## src/rtl/sy_pkg.sv

```systemverilog
// Shared types and sizing for the FP writeback path.
// Physical FP register file geometry and the writeback bundle.
package sy_pkg;

   localparam int PHY_FP_REG        = 48;
   localparam int PHY_REG_WTH       = 6;
   localparam int DWTH              = 64;
   localparam int FPR_WB_FIFO_DEPTH = 2;

   typedef struct packed {
      logic [PHY_REG_WTH-1:0] idx;
      logic [DWTH-1:0]        data;
   } fpr_wb_t;

endpackage

```

## src/rtl/sy_ppl_fpr_wb_if.sv

```systemverilog
// Valid/ready writeback channel from a result producer (FPU or LSU).
// The master drives the result, the slave answers with ready.
interface sy_ppl_fpr_wb_if;
   import sy_pkg::*;

   logic                   vld;
   logic                   rdy;
   logic [PHY_REG_WTH-1:0] idx;
   logic [DWTH-1:0]        data;

   modport master (output vld, idx, data, input rdy);
   modport slave  (input vld, idx, data, output rdy);

endinterface

```

## src/rtl/sy_ppl_fpr_wb_fifo.sv

```systemverilog
// Small fall-through FIFO of writeback bundles with a registered ready.
// An empty FIFO presents the incoming bundle directly as its head.
module sy_ppl_fpr_wb_fifo
   import sy_pkg::*;
#(
   parameter int DEPTH = FPR_WB_FIFO_DEPTH
) (
   input  logic    clk_i,
   input  logic    rst_ni,
   input  logic    push_i,
   input  fpr_wb_t din_i,
   input  logic    pop_i,
   input  logic    flush_i,
   output logic    head_vld_o,
   output fpr_wb_t head_o,
   output logic    rdy_o
);

   localparam int PW = $clog2(DEPTH);
   localparam int CW = PW + 1;

   fpr_wb_t        mem_q [DEPTH];
   logic [PW-1:0]  wptr_q, wptr_d;
   logic [PW-1:0]  rptr_q, rptr_d;
   logic [CW-1:0]  cnt_q, cnt_d;
   logic           rdy_q, rdy_d;
   logic           empty, full, bypass;
   logic           wr_en, rd_en;

   assign empty      = (cnt_q == '0);
   assign full       = (cnt_q == CW'(DEPTH));
   assign head_vld_o = !empty || push_i;
   assign head_o     = empty ? din_i : mem_q[rptr_q];
   assign rdy_o      = rdy_q;

   // A push consumed straight through the head never lands in storage.
   assign bypass = empty && push_i && pop_i;
   assign wr_en  = push_i && !bypass && !flush_i
                && (!full || pop_i);
   assign rd_en  = pop_i && !empty;

   always_comb begin
      wptr_d = wptr_q;
      rptr_d = rptr_q;
      if (wr_en) wptr_d = wptr_q + 1'b1;
      if (rd_en) rptr_d = rptr_q + 1'b1;
      unique case ({wr_en, rd_en})
         2'b10:   cnt_d = cnt_q + 1'b1;
         2'b01:   cnt_d = cnt_q - 1'b1;
         default: cnt_d = cnt_q;
      endcase
      if (flush_i) begin
         wptr_d = '0;
         rptr_d = '0;
         cnt_d  = '0;
      end
   end

   assign rdy_d = (cnt_d != CW'(DEPTH));

   always_ff @(posedge clk_i or negedge rst_ni) begin
      if (!rst_ni) begin
         wptr_q <= '0;
         rptr_q <= '0;
         cnt_q  <= '0;
         rdy_q  <= 1'b1;
         mem_q  <= '{default: '0};
      end else begin
         wptr_q <= wptr_d;
         rptr_q <= rptr_d;
         cnt_q  <= cnt_d;
         rdy_q  <= rdy_d;
         if (wr_en) mem_q[wptr_q] <= din_i;
      end
   end

endmodule

```

## src/rtl/sy_ppl_fpr_wb.sv

```systemverilog
// FP writeback: buffers FPU and LSU results, drives both FP register
// file write ports and tracks per-physical-register data readiness.
module sy_ppl_fpr_wb
   import sy_pkg::*;
#(
   parameter int FIFO_DEPTH = FPR_WB_FIFO_DEPTH,
   parameter int NUM_PREG   = PHY_FP_REG,
   parameter int IDX_W      = PHY_REG_WTH
) (
   input  logic                clk_i,
   input  logic                rst_ni,
   sy_ppl_fpr_wb_if.slave      fpu_wb,
   sy_ppl_fpr_wb_if.slave      lsu_wb,
   input  logic                alloc_en_i,
   input  logic [IDX_W-1:0]    alloc_idx_i,
   input  logic                flush_i,
   output logic                fpu_reg__rdst_en_o,
   output logic [IDX_W-1:0]    fpu_reg__rdst_idx_o,
   output logic [DWTH-1:0]     fpu_reg__rdst_data_o,
   output logic                lsu_reg__rdst_en_o,
   output logic [IDX_W-1:0]    lsu_reg__rdst_idx_o,
   output logic [DWTH-1:0]     lsu_reg__rdst_data_o,
   output logic [NUM_PREG-1:0] fpr_rdy_o
);

   localparam logic [IDX_W:0] NP = (IDX_W+1)'(NUM_PREG);

   function automatic logic idx_ok(input logic [IDX_W-1:0] idx);
      return {1'b0, idx} < NP;
   endfunction

   fpr_wb_t             fpu_in, lsu_in;
   fpr_wb_t             fpu_head, lsu_head;
   fpr_wb_t             fpu_out_q, lsu_out_q;
   logic                fpu_rdy, lsu_rdy;
   logic                fpu_push, lsu_push;
   logic                fpu_hv, lsu_hv;
   logic                fpu_pop, lsu_pop;
   logic                collide;
   logic                fpu_en_q, lsu_en_q;
   logic [NUM_PREG-1:0] map_q, map_d;

   assign fpu_in    = {fpu_wb.idx, fpu_wb.data};
   assign lsu_in    = {lsu_wb.idx, lsu_wb.data};
   assign fpu_wb.rdy = fpu_rdy;
   assign lsu_wb.rdy = lsu_rdy;

   // Anything offered during a flush is discarded.
   assign fpu_push = fpu_wb.vld && fpu_rdy && !flush_i;
   assign lsu_push = lsu_wb.vld && lsu_rdy && !flush_i;

   sy_ppl_fpr_wb_fifo #(.DEPTH(FIFO_DEPTH)) u_fpu_fifo (
      .clk_i      (clk_i),
      .rst_ni     (rst_ni),
      .push_i     (fpu_push),
      .din_i      (fpu_in),
      .pop_i      (fpu_pop),
      .flush_i    (flush_i),
      .head_vld_o (fpu_hv),
      .head_o     (fpu_head),
      .rdy_o      (fpu_rdy)
   );

   sy_ppl_fpr_wb_fifo #(.DEPTH(FIFO_DEPTH)) u_lsu_fifo (
      .clk_i      (clk_i),
      .rst_ni     (rst_ni),
      .push_i     (lsu_push),
      .din_i      (lsu_in),
      .pop_i      (lsu_pop),
      .flush_i    (flush_i),
      .head_vld_o (lsu_hv),
      .head_o     (lsu_head),
      .rdy_o      (lsu_rdy)
   );

   // On a same-index clash the LSU waits so its value lands last.
   assign collide = fpu_hv && lsu_hv
                 && (fpu_head.idx == lsu_head.idx);
   assign fpu_pop = fpu_hv && !flush_i;
   assign lsu_pop = lsu_hv && !flush_i && !collide;

   always_comb begin
      map_d = map_q;
      if (fpu_en_q && idx_ok(fpu_out_q.idx))
         map_d[fpu_out_q.idx] = 1'b1;
      if (lsu_en_q && idx_ok(lsu_out_q.idx))
         map_d[lsu_out_q.idx] = 1'b1;
      if (alloc_en_i && idx_ok(alloc_idx_i))
         map_d[alloc_idx_i] = 1'b0;
   end

   always_ff @(posedge clk_i or negedge rst_ni) begin
      if (!rst_ni) begin
         fpu_en_q  <= 1'b0;
         lsu_en_q  <= 1'b0;
         fpu_out_q <= '0;
         lsu_out_q <= '0;
         map_q     <= '1;
      end else begin
         fpu_en_q <= fpu_pop;
         lsu_en_q <= lsu_pop;
         if (fpu_pop) fpu_out_q <= fpu_head;
         if (lsu_pop) lsu_out_q <= lsu_head;
         map_q <= map_d;
      end
   end

   assign fpu_reg__rdst_en_o   = fpu_en_q;
   assign fpu_reg__rdst_idx_o  = fpu_out_q.idx;
   assign fpu_reg__rdst_data_o = fpu_out_q.data;
   assign lsu_reg__rdst_en_o   = lsu_en_q;
   assign lsu_reg__rdst_idx_o  = lsu_out_q.idx;
   assign lsu_reg__rdst_data_o = lsu_out_q.data;
   assign fpr_rdy_o            = map_q;

   // Renaming never hands out one index to both lanes at once.
   a_collide: assert property (@(posedge clk_i) disable iff (!rst_ni)
      !collide)
      else $warning("fpr_wb: same-idx FPU/LSU writeback collision");

   a_fpu_idx: assert property (@(posedge clk_i) disable iff (!rst_ni)
      fpu_wb.vld |-> idx_ok(fpu_wb.idx))
      else $error("fpr_wb: FPU index out of range");

   a_lsu_idx: assert property (@(posedge clk_i) disable iff (!rst_ni)
      lsu_wb.vld |-> idx_ok(lsu_wb.idx))
      else $error("fpr_wb: LSU index out of range");

   a_alloc_idx: assert property (@(posedge clk_i) disable iff (!rst_ni)
      alloc_en_i |-> idx_ok(alloc_idx_i))
      else $error("fpr_wb: alloc index out of range");

endmodule
```

## src/flat_wrapper.sv

```systemverilog
// flat-port wrapper written by rule: the top's interface ports become plain ports
module sy_ppl_fpr_wb_flat import sy_pkg::*;
#(
   parameter int FIFO_DEPTH = FPR_WB_FIFO_DEPTH,
   parameter int NUM_PREG   = PHY_FP_REG,
   parameter int IDX_W      = PHY_REG_WTH
)
  (clk_i, rst_ni, alloc_en_i, alloc_idx_i, flush_i, fpu_reg__rdst_en_o, fpu_reg__rdst_idx_o, fpu_reg__rdst_data_o, lsu_reg__rdst_en_o, lsu_reg__rdst_idx_o, lsu_reg__rdst_data_o, fpr_rdy_o, fpu_wb_vld, fpu_wb_idx, fpu_wb_data, fpu_wb_rdy, lsu_wb_vld, lsu_wb_idx, lsu_wb_data, lsu_wb_rdy);
  sy_ppl_fpr_wb_if fpu_wb_i ();
  sy_ppl_fpr_wb_if lsu_wb_i ();
  input  logic clk_i;
  input  logic rst_ni;
  input  logic alloc_en_i;
  input  logic [IDX_W-1:0] alloc_idx_i;
  input  logic flush_i;
  output logic fpu_reg__rdst_en_o;
  output logic [IDX_W-1:0] fpu_reg__rdst_idx_o;
  output logic [DWTH-1:0] fpu_reg__rdst_data_o;
  output logic lsu_reg__rdst_en_o;
  output logic [IDX_W-1:0] lsu_reg__rdst_idx_o;
  output logic [DWTH-1:0] lsu_reg__rdst_data_o;
  output logic [NUM_PREG-1:0] fpr_rdy_o;
  input wire logic [$bits(fpu_wb_i.vld)-1:0] fpu_wb_vld;
  input wire logic [$bits(fpu_wb_i.idx)-1:0] fpu_wb_idx;
  input wire logic [$bits(fpu_wb_i.data)-1:0] fpu_wb_data;
  output wire logic [$bits(fpu_wb_i.rdy)-1:0] fpu_wb_rdy;
  input wire logic [$bits(lsu_wb_i.vld)-1:0] lsu_wb_vld;
  input wire logic [$bits(lsu_wb_i.idx)-1:0] lsu_wb_idx;
  input wire logic [$bits(lsu_wb_i.data)-1:0] lsu_wb_data;
  output wire logic [$bits(lsu_wb_i.rdy)-1:0] lsu_wb_rdy;
  assign fpu_wb_i.vld = fpu_wb_vld;
  assign fpu_wb_i.idx = fpu_wb_idx;
  assign fpu_wb_i.data = fpu_wb_data;
  assign fpu_wb_rdy = fpu_wb_i.rdy;
  assign lsu_wb_i.vld = lsu_wb_vld;
  assign lsu_wb_i.idx = lsu_wb_idx;
  assign lsu_wb_i.data = lsu_wb_data;
  assign lsu_wb_rdy = lsu_wb_i.rdy;
  sy_ppl_fpr_wb #(.FIFO_DEPTH(FIFO_DEPTH), .NUM_PREG(NUM_PREG), .IDX_W(IDX_W)) u_core (.clk_i(clk_i), .rst_ni(rst_ni), .fpu_wb(fpu_wb_i), .lsu_wb(lsu_wb_i), .alloc_en_i(alloc_en_i), .alloc_idx_i(alloc_idx_i), .flush_i(flush_i), .fpu_reg__rdst_en_o(fpu_reg__rdst_en_o), .fpu_reg__rdst_idx_o(fpu_reg__rdst_idx_o), .fpu_reg__rdst_data_o(fpu_reg__rdst_data_o), .lsu_reg__rdst_en_o(lsu_reg__rdst_en_o), .lsu_reg__rdst_idx_o(lsu_reg__rdst_idx_o), .lsu_reg__rdst_data_o(lsu_reg__rdst_data_o), .fpr_rdy_o(fpr_rdy_o));
endmodule
```

## config.mk

```make
export PLATFORM = ihp-sg13g2
export DESIGN_NAME = sy_ppl_fpr_wb_flat
export DESIGN_NICKNAME = d
export VERILOG_FILES = /design/src/rtl/sy_pkg.sv /design/src/rtl/sy_ppl_fpr_wb_if.sv /design/src/rtl/sy_ppl_fpr_wb_fifo.sv /design/src/rtl/sy_ppl_fpr_wb.sv /design/src/flat_wrapper.sv
export SDC_FILE = /design/constraint.sdc
export NUM_CORES = 1
export LEC_CHECK = 0
export ABC_AREA = 1
export CORE_MARGIN = 24
export CORE_UTILIZATION = 45
export CTS_BUF_LIST = sg13g2_buf_8 sg13g2_buf_16
export CTS_CLUSTER_DIAMETER = 30
export CTS_CLUSTER_SIZE = 4
export DETAILED_ROUTE_END_ITERATION = 16
export DONT_BUFFER_PORTS = 1
export PLACE_DENSITY = 0.69
export SLEW_MARGIN = 20
export SYNTH_ARGS = -nofsm -noshare
export SYNTH_HDL_FRONTEND = slang
export SYNTH_HIERARCHICAL = 1
export SYNTH_SLANG_ARGS = --single-unit
export TNS_END_PERCENT = 100
```

## constraint.sdc

```tcl
create_clock -name clk_i -period 2.7 [get_ports clk_i]
set_input_delay 0.405 -clock clk_i [delete_from_list [all_inputs] [get_ports clk_i]]
set_output_delay 0.405 -clock clk_i [all_outputs]
set_load 0.1 [all_outputs]
```

## Word-level counts from Yosys, hierarchy flattened

Cells that the tools add are included.

- Add/sub/neg operators: 8
- Order comparisons: 15
- Equality and inequality tests: 9
- Multiplexer cells: 35
- Bitwise logic cells: 8
- Reduce and logical (&&, ||, !) cells: 47

Operators with widths:

| kind | number |
|---|---|
| $mux W70 | 10 |
| $bwmux W140 | 2 |
| $mux W48 | 3 |
| $demux W70 S1 | 2 |
| $or A48 B48 Y48 | 2 |
| $and A48 B48 Y48 | 1 |
| $not A48 Y48 | 1 |
| $logic_and A1 B1 Y1 | 29 |
| $lt A6 B7 Y1 const B | 3 |
| $demux W1 S6 | 3 |
| $ge A6 B1 Y1 const B | 3 |
| $lt A6 B6 Y1 const B | 3 |
| $mux W1 | 11 |
| $eq A2 B2 Y1 const B | 4 |
| $ge A2 B2 Y1 const B | 4 |
| $logic_not A1 Y1 | 8 |
| $not A1 Y2 | 4 |
| $pmux W2 S2 | 2 |
| $reduce_bool A2 Y1 | 4 |
| $eq A6 B6 Y1 | 1 |
| $add A1 B1 Y1 const B | 4 |
| $add A2 B1 Y2 const B | 2 |
| $eq A2 B1 Y1 const B | 2 |
| $logic_not A2 Y1 | 2 |
| other kinds (5) | 12 |

- Register bits after elaboration: 480
- Input port bits: 152
- Logic and storage cells: 145

## Logic depth before layout (Yosys ltp)

Gate-level depths: netlist of run 1.

- Depth in word-level cells: 18
- Gate-level depth with buffers: 25
- Mapped depth without buffers: 20

## By module

The synthesis of run 1 kept the hierarchy.

By module, submodules not included:

| module | instances | cells each | area an instance (sq um) | seq. area each (sq um) |
|---|---|---|---|---|
| sy_ppl_fpr_wb | 1 | 909 | 16603.6 | 9307.9 |
| sy_ppl_fpr_wb_fifo at u_core.u_fpu_fifo | 1 | 811 | 12872.3 | 7103.4 |
| sy_ppl_fpr_wb_fifo at u_core.u_lsu_fifo | 1 | 801 | 12861.4 | 7103.4 |

## Worst setup path after synthesis of run 1

Ideal clock, no wire load.

- Path kind: flip-flop to flip-flop
- Start: reg u_core.u_fpu_fifo.cnt_q[1]
- End: reg u_core/u_lsu_fifo/mem_q[84] in the netlist's numbering
- Arrival: 2.035 ns
- Path slack: 0.543 ns
- Cell stages (with the launch flop): 23
- Path buffers: 9
- Cell sequence: dfrbpq_1 nor2_1 buf_4 buf_1 buf_1 a22oi_1 xnor2_1 nor2b_2 nand2_2 buf_4 nand2_2 buf_16 buf_16 inv_1 o21ai_1 nand2_2 nand2_2 nor3_2 buf_8 buf_16 buf_8 nor2_1 a21oi_1

RTL lines:

| item | RTL line | source |
|---|---|---|
| start, declared | sy_ppl_fpr_wb_fifo.sv:25 | `logic [CW-1:0] cnt_q, cnt_d;` |
| start signal, assigned | sy_ppl_fpr_wb_fifo.sv:71 | `cnt_q <= cnt_d;` |
| end signal, assigned by index | sy_ppl_fpr_wb_fifo.sv:73 | `if (wr_en) mem_q[wptr_q] <= din_i;` |
| end, declared | sy_ppl_fpr_wb_fifo.sv:22 | `fpr_wb_t mem_q [DEPTH];` |

==> results of run 1 <==
## cell type report
class | count | area [sq um]
Fill cell | 4692 | 41200
Sequential cell | 480 | 23500
Multi-Input combinational cell | 1616 | 14800
Clock buffer | 209 | 9480
Timing Repair Buffer | 256 | 1980
Inverter | 241 | 1330
Clock inverter | 78 | 483
## layer usage
layer / wire length, microns / up-vias / track usage, %
Metal4: 2220 / 12 / 0.0533
Metal5: 259 / - / 0.0700
Metal1: - / 9405 / -
Metal2: 42800 / 8821 / 20.4
Metal3: 47800 / 451 / 17.5
## Yosys cell counts
| cell | count |
|---|---|
| dfrbpq_1 | 480 |
| nor3_1 | 10 |
| nor2b_2 | 2 |
| nand2_1 | 474 |
| nand2_2 | 84 |
| inv_4 | 2 |
| nor2_2 | 10 |
| nor3_2 | 21 |
| nand3_1 | 155 |
| mux2_1 | 64 |
| nor2b_1 | 6 |
| buf_4 | 10 |
| a21o_1 | 2 |
| a22oi_1 | 140 |
| inv_2 | 5 |
| buf_1 | 72 |
| inv_1 | 234 |
| nor2_1 | 152 |
| and2_1 | 9 |
| nand4_1 | 2 |
| buf_2 | 42 |
| o21ai_1 | 190 |
| a21oi_2 | 3 |
| xnor2_1 | 5 |
| buf_8 | 47 |
| and4_1 | 1 |
| buf_16 | 13 |
| a21oi_1 | 286 |
## flip-flops by register name, indices dropped and copies added (netlist names), 6 cells and up
name                         count
u_core/lsu_reg__rdst_data_o     64
u_core/u_fpu_fifo/mem_q        140
u_core/fpr_rdy_o                48
u_core/fpu_reg__rdst_data_o     64
u_core/u_lsu_fifo/mem_q        140
u_core/fpu_reg__rdst_idx_o       6
u_core/lsu_reg__rdst_idx_o       6
## cells by family after synthesis
family | after synthesis
simple gates | 926
flops | 480
mux | 64
compound gates | 621
buf+inv | 425
xor+xnor | 5
## metrics by stage
stage | std cells | power, W | area [sq um] | util [%]
2_1_floorplan | 2521 | 0.0202 | 42300 | -
3_3_place_gp | 2587 | 0.0211 | 41500 | 44.7
3_5_place_dp | 2587 | 0.0213 | 41500 | 44.7
4_1_cts | 2874 | 0.0364 | 51500 | 55.5
5_1_grt | 2880 | 0.0375 | 51500 | 55.6
6_report | 2880 | 0.0364 | 51500 | 55.6
## what timing repair did
| action | CTS | global route |
|---|---|---|
| endpoints found under the setup margin | 0 | 66 |
| gates resized for setup | 0 | 5 |
| setup buffers | 0 | 5 |
## worst max-delay path by stage
stage | end | slack (ns) | depth (start not counted)
after CTS | u_core/u_lsu_fifo/mem_q[34] | 0.15 | 18
after detailed placement | u_core/u_lsu_fifo/mem_q[35] | 0.16 | 18
after floorplan | u_core/u_lsu_fifo/mem_q[84] | 0.54 | 22
after global placement | u_core/lsu_reg__rdst_data_o[50] | 0.27 | 15
final | u_core/lsu_reg__rdst_data_o[54] | 0.23 | 16
after global routing | u_core/lsu_reg__rdst_data_o[44] | 0.07 | 16
## power breakdown
| group | total (W) | internal, W | switching (W) |
|---|---|---|---|
| Clock | 0.0150 | 0.0113 | 0.00365 |
| Combinational | 0.00465 | 0.00145 | 0.00321 |
| Sequential | 0.0168 | 0.0129 | 0.00387 |
## worst max-delay path: cells and delay by family, from the launching register on
family / cells / cell delay (ns)
compound gates: 1 / 0.17
flops: 1 / 0.21
xor+xnor: 1 / 0.11
simple gates: 7 / 0.60
buf+inv: 7 / 1.29
==> summary.txt, run 1 <==
Synth
  • Syn nets: 2673
  • Syn_area_per_cell: 16.8 sq um
  • Mapped cell area: 0.0423 sq mm
  • Compound-gate portion of the synthesized area: 13.9%
  • Post-synth top area share: 55.5%
  • Top post-synthesis cells by area: dfrbpq_1 56%, nand2_1 8.1%, a21oi_1 6.1%
  • Post-synthesis mux area share: 2.74%
  • Register bit total from synthesis: 480
  • Xor-xnor portion of the synthesized cell area: 0.171%
  • Post-Syn Instances: 2521
  • Main combinational cell family by area after synthesis: simple AND/OR/NAND/NOR gates
  • Post-synthesis simple-gate area fraction: 18.0%
  • Unique cell type count in the Yosys netlist: 28
  • Register area share after synthesis: 55.5%
  • Yosys warns: 6
  • Cell taking the most area after synthesis: dfrbpq_1

STA
  • Min Tclk post-route: 2.47 ns
  • Worst hold margin: 0.0902 ns
  • Fin crit share: 91.6%
  • Fin Clk Skew: 0.0210 ns
  • Rel. slew slack: 55.4%
  • Worst slew pin tran: 1.12 ns
  • Setup TNS: 0 ns
  • RSZ-0062 raised after global routing: no
  • Max-fanout violation count: 2
  • Final setup viols: 0
  • Final Max Tran Viols: 0
  • Final setup margin: 0.226 ns
  • F_max: 404 MHz
  • Hold Fails Final Rpt: 0

Detailed routing
  • DR WL/cell: 32.3 microns
  • Residual DRC: 0
  • Pre-Repair DR Iteration Count: 5
  • Antenna viol nets, final: 0
  • WL final: 93100 microns
  • Initial DRC Count: 1301
  • DR vias: 18700
  • Detail-routed via count per cell: 6.49

Worst setup path
  • Crit path largest cell delay: 0.27 ns
  • R2R Setup Slk: 0.23 ns
  • CP cell instances: nor2_1 -> buf_2 -> buf_1 -> a22oi_1 -> xnor2_1 -> nand2_1 -> nor2b_2 -> nand2_2 -> nand2_2 -> buf_2 -> buf_1 -> buf_1 -> buf_1 -> buf_1 -> nand2_2 -> nand2_1
  • Worst setup startpoint: u_core/u_fpu_fifo/cnt_q[0]
  • Worst r2r dst: u_core/lsu_reg__rdst_data_o[54]
  • Slowest CP cell: buf_1
  • Worst-case reg-to-reg path depth: 16
  • Crit path launch type: flop
  • Worst r2r src: u_core/u_fpu_fifo/cnt_q[0]
  • Crit. End Element: flop
  • Most frequent cell on the critical path: buf_1
  • Crit Path Max Fanout: 8
  • Critical path class: reg -> reg
  • Worst EP required: 2.98 ns
  • Arrival @ worst endpoint: 2.76 ns

Worst hold path
  • Hold worst-path end: u_core/u_fpu_fifo/cnt_q[0]
  • Worst hold path class: in -> reg
  • Hold Crit Depth: 1
  • Hold path startpoint: flush_i

Run status
  • Status: complete, but fails checks
  • Failing checks: max-fanout violations

Clock network
  • Worst-path clk slew: 0.02 ns
  • CTS tree: done
  • CTS Sinks: 480
  • Clock buffer depth: 4
  • CTS Hold Buffers Added: 0
  • Root Buffer: buf_16
  • CTS buffer count: 201
  • H-tree levels: 5
  • Skew-Pair Late Insertion Delay: 0.40 ns

Global routing
  • First-pass GRT wire length: 140000 microns
  • Total gr overflow: 0
  • GRT Util Overall: 9.47%
  • Largest net degree at the start of global routing: 481
  • Vias in the first global route: 19100
  • Initial antenna violation count: 0

Die
  • Tap Count: 0
  • Starting Density: 45.7%
  • Core Region: 0.0928 sq mm
  • Die W: 355 microns
  • Area of the die: 0.126 sq mm
  • Die Y: 355 microns
  • Core Rows: 80
  • # IOs: 344

Place
  • Port bufs: 0
  • Post-DP HPWL: 67300 microns
  • Routability cong.: 0.587
  • Worst slack at placement: 0.161 ns

Power and ir drop
  • Ratio of total power to cell area: 706 mW/mm^2
  • VDD IR max: 37.2 mV
  • P_leak: 3060 nW

Flow run
  • MaxCap Viol Count: 0

Finish
  • Nets: 2948
  • Share of layout cells above drive strength 1: 13.6%
  • Most frequent cells in the layout: 480 x dfrbpq_1, 474 x nand2_1, 286 x a21oi_1, 280 x inv_1, 234 x buf_1
  • Antenna diodes: 0
  • Commonest non-fill, non-tap cell in the layout: dfrbpq_1
  • Area delta synth->final: 21.7%
(Power assumes the default switching activity.)
==> run 2: changes to the inputs <==
==> constraint.sdc (replaced) <==
create_clock -name clk_i -period 2.7 [get_ports clk_i]
set_input_delay 0.27 -clock clk_i [delete_from_list [all_inputs] [get_ports clk_i]]
set_output_delay 0.27 -clock clk_i [all_outputs]
set_load 0.1 [all_outputs]
==> run 2 against run 1 <==
Compared with the run above: the run ends with max-capacitance violations, max-fanout violations unresolved; non-clock buffer count increased by 153; via count rose by 4.0%; setup slack worse by 0.071 ns; clock skew fell by 0.0057 ns; highest routed layer unchanged; critical path depth up 4; sequential cell count is the same; combinational power rose by 4.9%.
==> summary.txt, run 2 (synthesis results as in run 1) <==
Worst setup path
  • Arrival @ worst endpoint: 2.80 ns (+0.04 ns)
  • CP delay by family, top: simple AND/OR/NAND/NOR gates
  • Worst EP required: 2.96 ns (-0.02 ns)
  • Crit path largest cell delay: 0.25 ns (-0.02 ns)
  • Worst r2r src: u_core/u_lsu_fifo/cnt_q[1]
  • Crit Path Max Fanout: 8 (unchanged)
  • Most frequent cell on the critical path: nand2_2
  • Critical path class: reg -> reg
  • Worst-case reg-to-reg path depth: 20 (+4)
  • Worst path bufs/invs: 6 (-1)
  • Crit path launch type: flop
  • Worst r2r dst: u_core/u_lsu_fifo/mem_q[128]
  • Crit. End Element: flop
  • Slowest CP cell: nor2_1
  • CP cell instances: nor2_1 -> buf_1 -> a21oi_1 -> a22oi_1 -> xnor2_1 -> nand2_1 -> nor2b_2 -> nand2_2 -> nand2_2 -> inv_1 -> inv_1 -> nand2_1 -> nand2_2 -> nand2_2 -> nor3_2 -> buf_2 -> buf_1 -> buf_1 -> nor2_1 -> a21oi_1
  • R2R Setup Slk: 0.16 ns (-0.07 ns)

Worst hold path
  • Hold path startpoint: flush_i
  • Hold Crit Depth: 3 (+2)
  • Worst hold path class: in -> reg
  • Hold worst-path end: u_core/u_lsu_fifo/rptr_q

STA
  • Worst hold margin: 0.0466 ns (-0.0436 ns)
  • Worst slew pin tran: 2.01 ns (+0.891 ns)
  • F_max: 393 MHz (-2.8%)
  • Hold Fails Final Rpt: 0 (unchanged)
  • Max-fanout violation count: 3 (+1)
  • Final Max Tran Viols: 0 (unchanged)
  • Final setup viols: 0 (unchanged)
  • Setup TNS: 0 ns (unchanged)
  • Fin Clk Skew: 0.0153 ns (-0.00569 ns)
  • Fin crit share: 94.3% (+2.6 points)
  • Rel. slew slack: 19.9% (-36 points)
  • Final setup margin: 0.155 ns (-0.0708 ns)
  • Min Tclk post-route: 2.54 ns (+0.0708 ns)

Finish
  • Top Registers: u_core/u_fpu_fifo/mem_q: 140 flops, u_core/u_lsu_fifo/mem_q: 140 flops
  • Area delta synth->final: 27.4%
  • Antenna diodes: 0 (unchanged)
  • Nets: 3095 (+5.0%)
  • Commonest non-fill, non-tap cell in the layout: dfrbpq_1
  • Share of layout cells above drive strength 1: 12.8% (-0.77 points)
  • Most frequent cells in the layout: 480 x dfrbpq_1, 474 x nand2_1, 286 x a21oi_1, 275 x inv_1, 242 x buf_1

Detailed routing
  • Residual DRC: 0 (unchanged)
  • Metal4 wire length: 2500 microns (+13%)
  • Antenna viol nets, final: 0 (unchanged)
  • Initial DRC Count: 1343 (+3.2%)
  • Wl on Metal2: 45900 microns (+7.2%)
  • Detail-routed via count per cell: 6.43 (-0.91%)
  • WL final: 97700 microns (+4.9%)
  • WL Metal3: 48300 microns (+1.1%)
  • DR WL/cell: 32.3 microns (about the same)
  • DR vias: 19400 (+4.0%)
  • Pre-Repair DR Iteration Count: 5 (unchanged)

Flow run
  • MaxCap Viol Count: 1 (+1)

Global routing
  • Total gr overflow: 0 (unchanged)
  • GRT Util Overall: 9.87% (+0.40 points)
  • Largest net degree at the start of global routing: 481 (unchanged)
  • Initial antenna violation count: 0 (unchanged)
  • First-pass GRT wire length: 146000 microns (+4.4%)
  • Vias in the first global route: 19800 (+3.9%)

Place
  • Worst slack at placement: 0.141 ns (-0.0198 ns)
  • Port bufs: 0 (unchanged)
  • Post-DP HPWL: 67100 microns (-0.38%)
  • Routability cong.: 0.579 (-1.3%)

Die
  • # IOs: 344 (unchanged)
  • Area of the die: 0.126 sq mm (unchanged)
  • Core Region: 0.0928 sq mm (unchanged)
  • Core Rows: 80 (unchanged)
  • Die W: 355 microns (unchanged)
  • Die Y: 355 microns (unchanged)
  • Tap Count: 0 (unchanged)
  • Starting Density: 45.7% (unchanged)

Clock network
  • Clock buffer depth: 4 (unchanged)
  • CTS Sinks: 480 (unchanged)
  • Skew-Pair Late Insertion Delay: 0.40 ns (about the same)
  • CTS buffer count: 195 (-3.0%)
  • # resized after CTS: 0 (unchanged)
  • Worst-path clk slew: 0.02 ns (about the same)
  • CTS tree: done
  • H-tree levels: 5 (unchanged)
  • Root Buffer: buf_16

Run status
  • Failing checks: max-capacitance violations, max-fanout violations
  • Status: complete, but fails checks

Power and ir drop
  • Ratio of total power to cell area: 680 mW/mm^2 (-3.7%)
  • VDD IR max: 21.5 mV (-42%)
  • P_leak: 2970 nW (-2.9%)
-- run 2: timing repair --
item | in CTS | in global routing
endpoints found under the setup margin | 0 | 36
hold buffers | 132 | 11
hold endpoints to repair | 249 | 67
setup buffers | 0 | 5
-- run 2: cell type report --
type | count | area [sq um]
fill | 4493 | 38800
sequential | 480 | 23500
multi-input combinational | 1616 | 14700
clock buffer | 210 | 9500
timing repair buffer | 409 | 4430
inverter | 241 | 1330
clock inverter | 66 | 405
-- run 2: worst max path at each step --
stage                                          start                      endpoint  cells after the start
after global placement    u_core/u_fpu_fifo/cnt_q[0]   u_core/u_lsu_fifo/mem_q[19]                     16
after CTS                 u_core/u_lsu_fifo/cnt_q[1]   u_core/u_lsu_fifo/mem_q[10]                     18
after floorplan           u_core/u_fpu_fifo/cnt_q[1]   u_core/u_lsu_fifo/mem_q[84]                     22
final                     u_core/u_lsu_fifo/cnt_q[1]  u_core/u_lsu_fifo/mem_q[128]                     20
after global routing      u_core/u_lsu_fifo/cnt_q[1]  u_core/u_lsu_fifo/mem_q[135]                     20
after detailed placement  u_core/u_fpu_fifo/cnt_q[0]   u_core/u_lsu_fifo/mem_q[14]                     16
-- run 2: worst min-delay path: stages --
cell and delay (ns):
inv_1 0.05, o21ai_1 0.04, a21oi_1 0.03
-- run 2: where the power goes --
group / total [W] / switching, W / internal (W)
clock network: 0.0150 / 0.00366 / 0.0113
logic: 0.00488 / 0.00333 / 0.00156
registers: 0.0168 / 0.00388 / 0.0129
total: 0.0367 / 0.0109 / 0.0258
-- run 2: through the flow --
stage | power [W] | util [%] | cell area [sq um] | instances
after CTS | 0.0365 | 57.9 | 53700 | 3005
after global routing | 0.0378 | 58.2 | 53900 | 3022
after floorplan | 0.0202 | - | 42300 | 2521
after global placement | 0.0211 | 44.8 | 41600 | 2596
final | 0.0367 | 58.2 | 53900 | 3022
after detailed placement | 0.0213 | 44.9 | 41600 | 2597
-- run 2: metal layers --
metal	track usage, %	vias to the layer above	part of all wire (%)
Metal1	-	9687	-
Metal2	21.7	9166	47
Metal3	17.6	540	49
Metal4	0.130	39	2.6
Metal5	0.321	-	0.98
==> run 3: changes to the inputs <==
--- a/config.mk
+++ b/config.mk
@@ -6,14 +6,15 @@
 export NUM_CORES = 1
 export LEC_CHECK = 0
 export ABC_AREA = 1
-export CORE_MARGIN = 24
+export CELL_PAD_IN_SITES_DETAIL_PLACEMENT = 0
+export CELL_PAD_IN_SITES_GLOBAL_PLACEMENT = 1
 export CORE_UTILIZATION = 45
 export CTS_BUF_LIST = sg13g2_buf_8 sg13g2_buf_16
 export CTS_CLUSTER_DIAMETER = 30
 export CTS_CLUSTER_SIZE = 4
 export DETAILED_ROUTE_END_ITERATION = 16
 export DONT_BUFFER_PORTS = 1
-export PLACE_DENSITY = 0.69
+export PLACE_DENSITY = 0.82
 export SLEW_MARGIN = 20
 export SYNTH_ARGS = -nofsm -noshare
 export SYNTH_HDL_FRONTEND = slang
==> run 3 against run 2 <==
Compared with the run above: fmax up 2.8%; global-route usage up 0.44 points; routed wire length down 3.1%; the run ends with max-fanout violations unresolved; power down 0.42%; design area up 0.34%; critical path type unchanged.
==> summary.txt, run 3 (synthesis results as in run 1) <==
Run status
  • Status: complete, but fails checks
  • Failing checks: max-fanout violations

STA
  • Setup TNS: 0 ns (unchanged)
  • Hold Fails Final Rpt: 0 (unchanged)
  • Fin crit share: 91.7% (-2.6 points)
  • Rel. slew slack: 55.2% (+35 points)
  • Min Tclk post-route: 2.47 ns (-0.0700 ns)
  • Final setup viols: 0 (unchanged)
  • Max-fanout violation count: 2 (-1)
  • Worst slew pin tran: 1.12 ns (-0.886 ns)
  • F_max: 404 MHz (+2.8%)
  • Fin Clk Skew: 0.0230 ns (+0.00767 ns)
  • RSZ-0062 raised after global routing: no
  • Final Max Tran Viols: 0 (unchanged)

Clock network
  • CTS tree: done
  • CTS buffer count: 201 (+3.1%)
  • H-tree levels: 5 (unchanged)
  • Worst-path clk slew: 0.02 ns (about the same)
  • Clock buffer depth: 4 (unchanged)
  • CTS Sinks: 480 (unchanged)
  • # resized after CTS: 0 (unchanged)
  • Skew-Pair Late Insertion Delay: 0.41 ns (about the same)
  • Root Buffer: buf_16

Die
  • # IOs: 344 (unchanged)
  • Die W: 342 microns (-3.7%)
  • Die Y: 342 microns (-3.7%)
  • Core Region: 0.0926 sq mm (-0.16%)
  • Core Rows: 80 (unchanged)
  • Area of the die: 0.117 sq mm (-7.2%)
  • Tap Count: 0 (unchanged)
  • Starting Density: 45.7% (+0.072 points)

Worst setup path
  • Crit path launch type: flop
  • Crit Path Max Fanout: 8 (unchanged)
  • Critical path class: reg -> reg
  • Crit. End Element: flop
  • R2R Setup Slk: 0.23 ns (+0.07 ns)
  • Worst setup startpoint: u_core/u_lsu_fifo/cnt_q[1]
  • Worst r2r src: u_core/u_lsu_fifo/cnt_q[1]
  • Critical Path Sink: u_core/lsu_reg__rdst_data_o[54]
  • Worst EP required: 2.97 ns (about the same)
  • Worst r2r dst: u_core/lsu_reg__rdst_data_o[54]
  • Arrival @ worst endpoint: 2.75 ns (-0.05 ns)
  • Worst-case reg-to-reg path depth: 15 (-25%)

Detailed routing
  • WL final: 94600 microns (-3.1%)
  • DR vias: 19500 (+0.43%)
  • Residual DRC: 0 (unchanged)
  • Detail-routed via count per cell: 6.42 (-0.17%)
  • Initial DRC Count: 1530 (+14%)
  • Pre-Repair DR Iteration Count: 5 (unchanged)
  • DR WL/cell: 31.1 microns (-3.7%)
  • Antenna viol nets, final: 0 (unchanged)

Power and ir drop
  • P_leak: 2940 nW (-0.88%)
  • Ratio of total power to cell area: 675 mW/mm^2 (-0.76%)
  • VDD IR max: 8.54 mV (-60%)

Finish
  • Top Registers: u_core/u_fpu_fifo/mem_q: 140 flops, u_core/u_lsu_fifo/mem_q: 140 flops
  • Most frequent cells in the layout: 480 x dfrbpq_1, 474 x nand2_1, 286 x a21oi_1, 282 x inv_1, 240 x buf_1
  • Filler instances: 4526 (+0.73%)
  • Area delta synth->final: 27.8%
  • Nets: 3105 (+0.32%)
  • Commonest non-fill, non-tap cell in the layout: dfrbpq_1
  • Antenna diodes: 0 (unchanged)
  • Share of layout cells above drive strength 1: 12.7% (-0.076 points)
  • Cell area after layout: 0.0541 sq mm (+0.34%)

Place
  • Routability cong.: 0.528 (-8.8%)
  • Post-DP HPWL: 65200 microns (-2.8%)
  • Placed inst area: 0.0416 sq mm (-0.13%)
  • Port bufs: 0 (unchanged)

Global routing
  • Initial antenna violation count: 1 (+1)
  • First-pass GRT wire length: 143000 microns (-2.5%)
  • Vias in the first global route: 19500 (-1.3%)
  • GRT Util Overall: 10.3% (+0.44 points)
  • Total gr overflow: 0 (unchanged)
  • Largest net degree at the start of global routing: 481 (unchanged)

Flow run
  • MaxCap Viol Count: 0 (-1)

Worst hold path
  • Worst hold path class: in -> async
==> run 3: changes by cell type in the layout (fill, tap and decap cells not counted), moves of 2 or more <==
cell           change
buf_4              -3
dlygate4sd3_1     +13
buf_2              -5
inv_2              +8
inv_1              +7
buf_1              -2
==> run 3: worst min-delay path by stage <==
stage | endpoint | slack [ns] | depth (start not counted)
finish | u_core/u_lsu_fifo/mem_q[26] | 0.01 | 0
global route | u_core/u_lsu_fifo/mem_q[26] | -0.0008 | 0
CTS | u_core/u_lsu_fifo/mem_q[67] | 0.001 | 2
detailed placement | u_core/u_fpu_fifo/mem_q[17] | 0.28 | 2
global placement | u_core/u_lsu_fifo/mem_q[54] | 0.28 | 2
floorplan | u_core/u_lsu_fifo/mem_q[33] | 0.27 | 2
==> run 3: worst max-delay path: stages (launching register included) <==
cell,delay [ns]
dfrbpq_1,0.21
nor2_1,0.17
buf_1,0.20
buf_1,0.16
a22oi_1,0.15
xnor2_1,0.11
nand2_1,0.09
nor2b_2,0.07
nand2_2,0.07
nand2_2,0.08
buf_1,0.23
buf_2,0.23
buf_1,0.20
buf_1,0.25
nand2_2,0.08
nand2_1,0.07
==> run 3: cell type report <==
| type | count | area, sq um | share of cell area [%] |
|---|---|---|---|
| inverter | 241 | 1330 | 2.46 |
| timing repair buffer | 413 | 4550 | 8.40 |
| clock inverter | 81 | 501 | 0.925 |
| sequential | 480 | 23500 | 43.4 |
| clock buffer | 209 | 9480 | 17.5 |
| multi-input combinational | 1616 | 14700 | 27.3 |
==> run 3: timing repair <==
action                                  CTS  global route
hold buffers                            134            21
endpoints found under the hold margin   229            56
endpoints found under the setup margin    0            21
setup buffers                             0             4
==> run 3: where the power goes <==
group          internal (W)  total [W]  switching, W
Sequential           0.0129     0.0168       0.00390
Combinational       0.00156    0.00471       0.00315
Clock                0.0113     0.0150       0.00370
Total                0.0258     0.0365        0.0107
==> run 3: routing by layer <==
metal | wire length [microns] | vias to the layer above | GRT usage [%]
Metal1 | - | 9719 | -
Metal2 | 50900 | 9197 | 26.1
Metal3 | 40600 | 597 | 16.0
Metal4 | 3080 | 2 | 0.130
Metal5 | 38 | - | 0
==> run 3: per-stage QoR <==
stage	std cells	utilization, %	hold slack, ns	power (W)	worst slack [ns]
final	3040	58.4	0.0114	0.0365	0.225
after global routing	3040	58.4	-0.000797	0.0377	0.0238
after CTS	3014	58.0	0.00129	0.0365	0.206
after detailed placement	2590	44.9	0.281	0.0213	0.199
after global placement	2590	44.9	0.277	0.0211	0.271
after floorplan	2521	-	0.267	0.0202	0.543
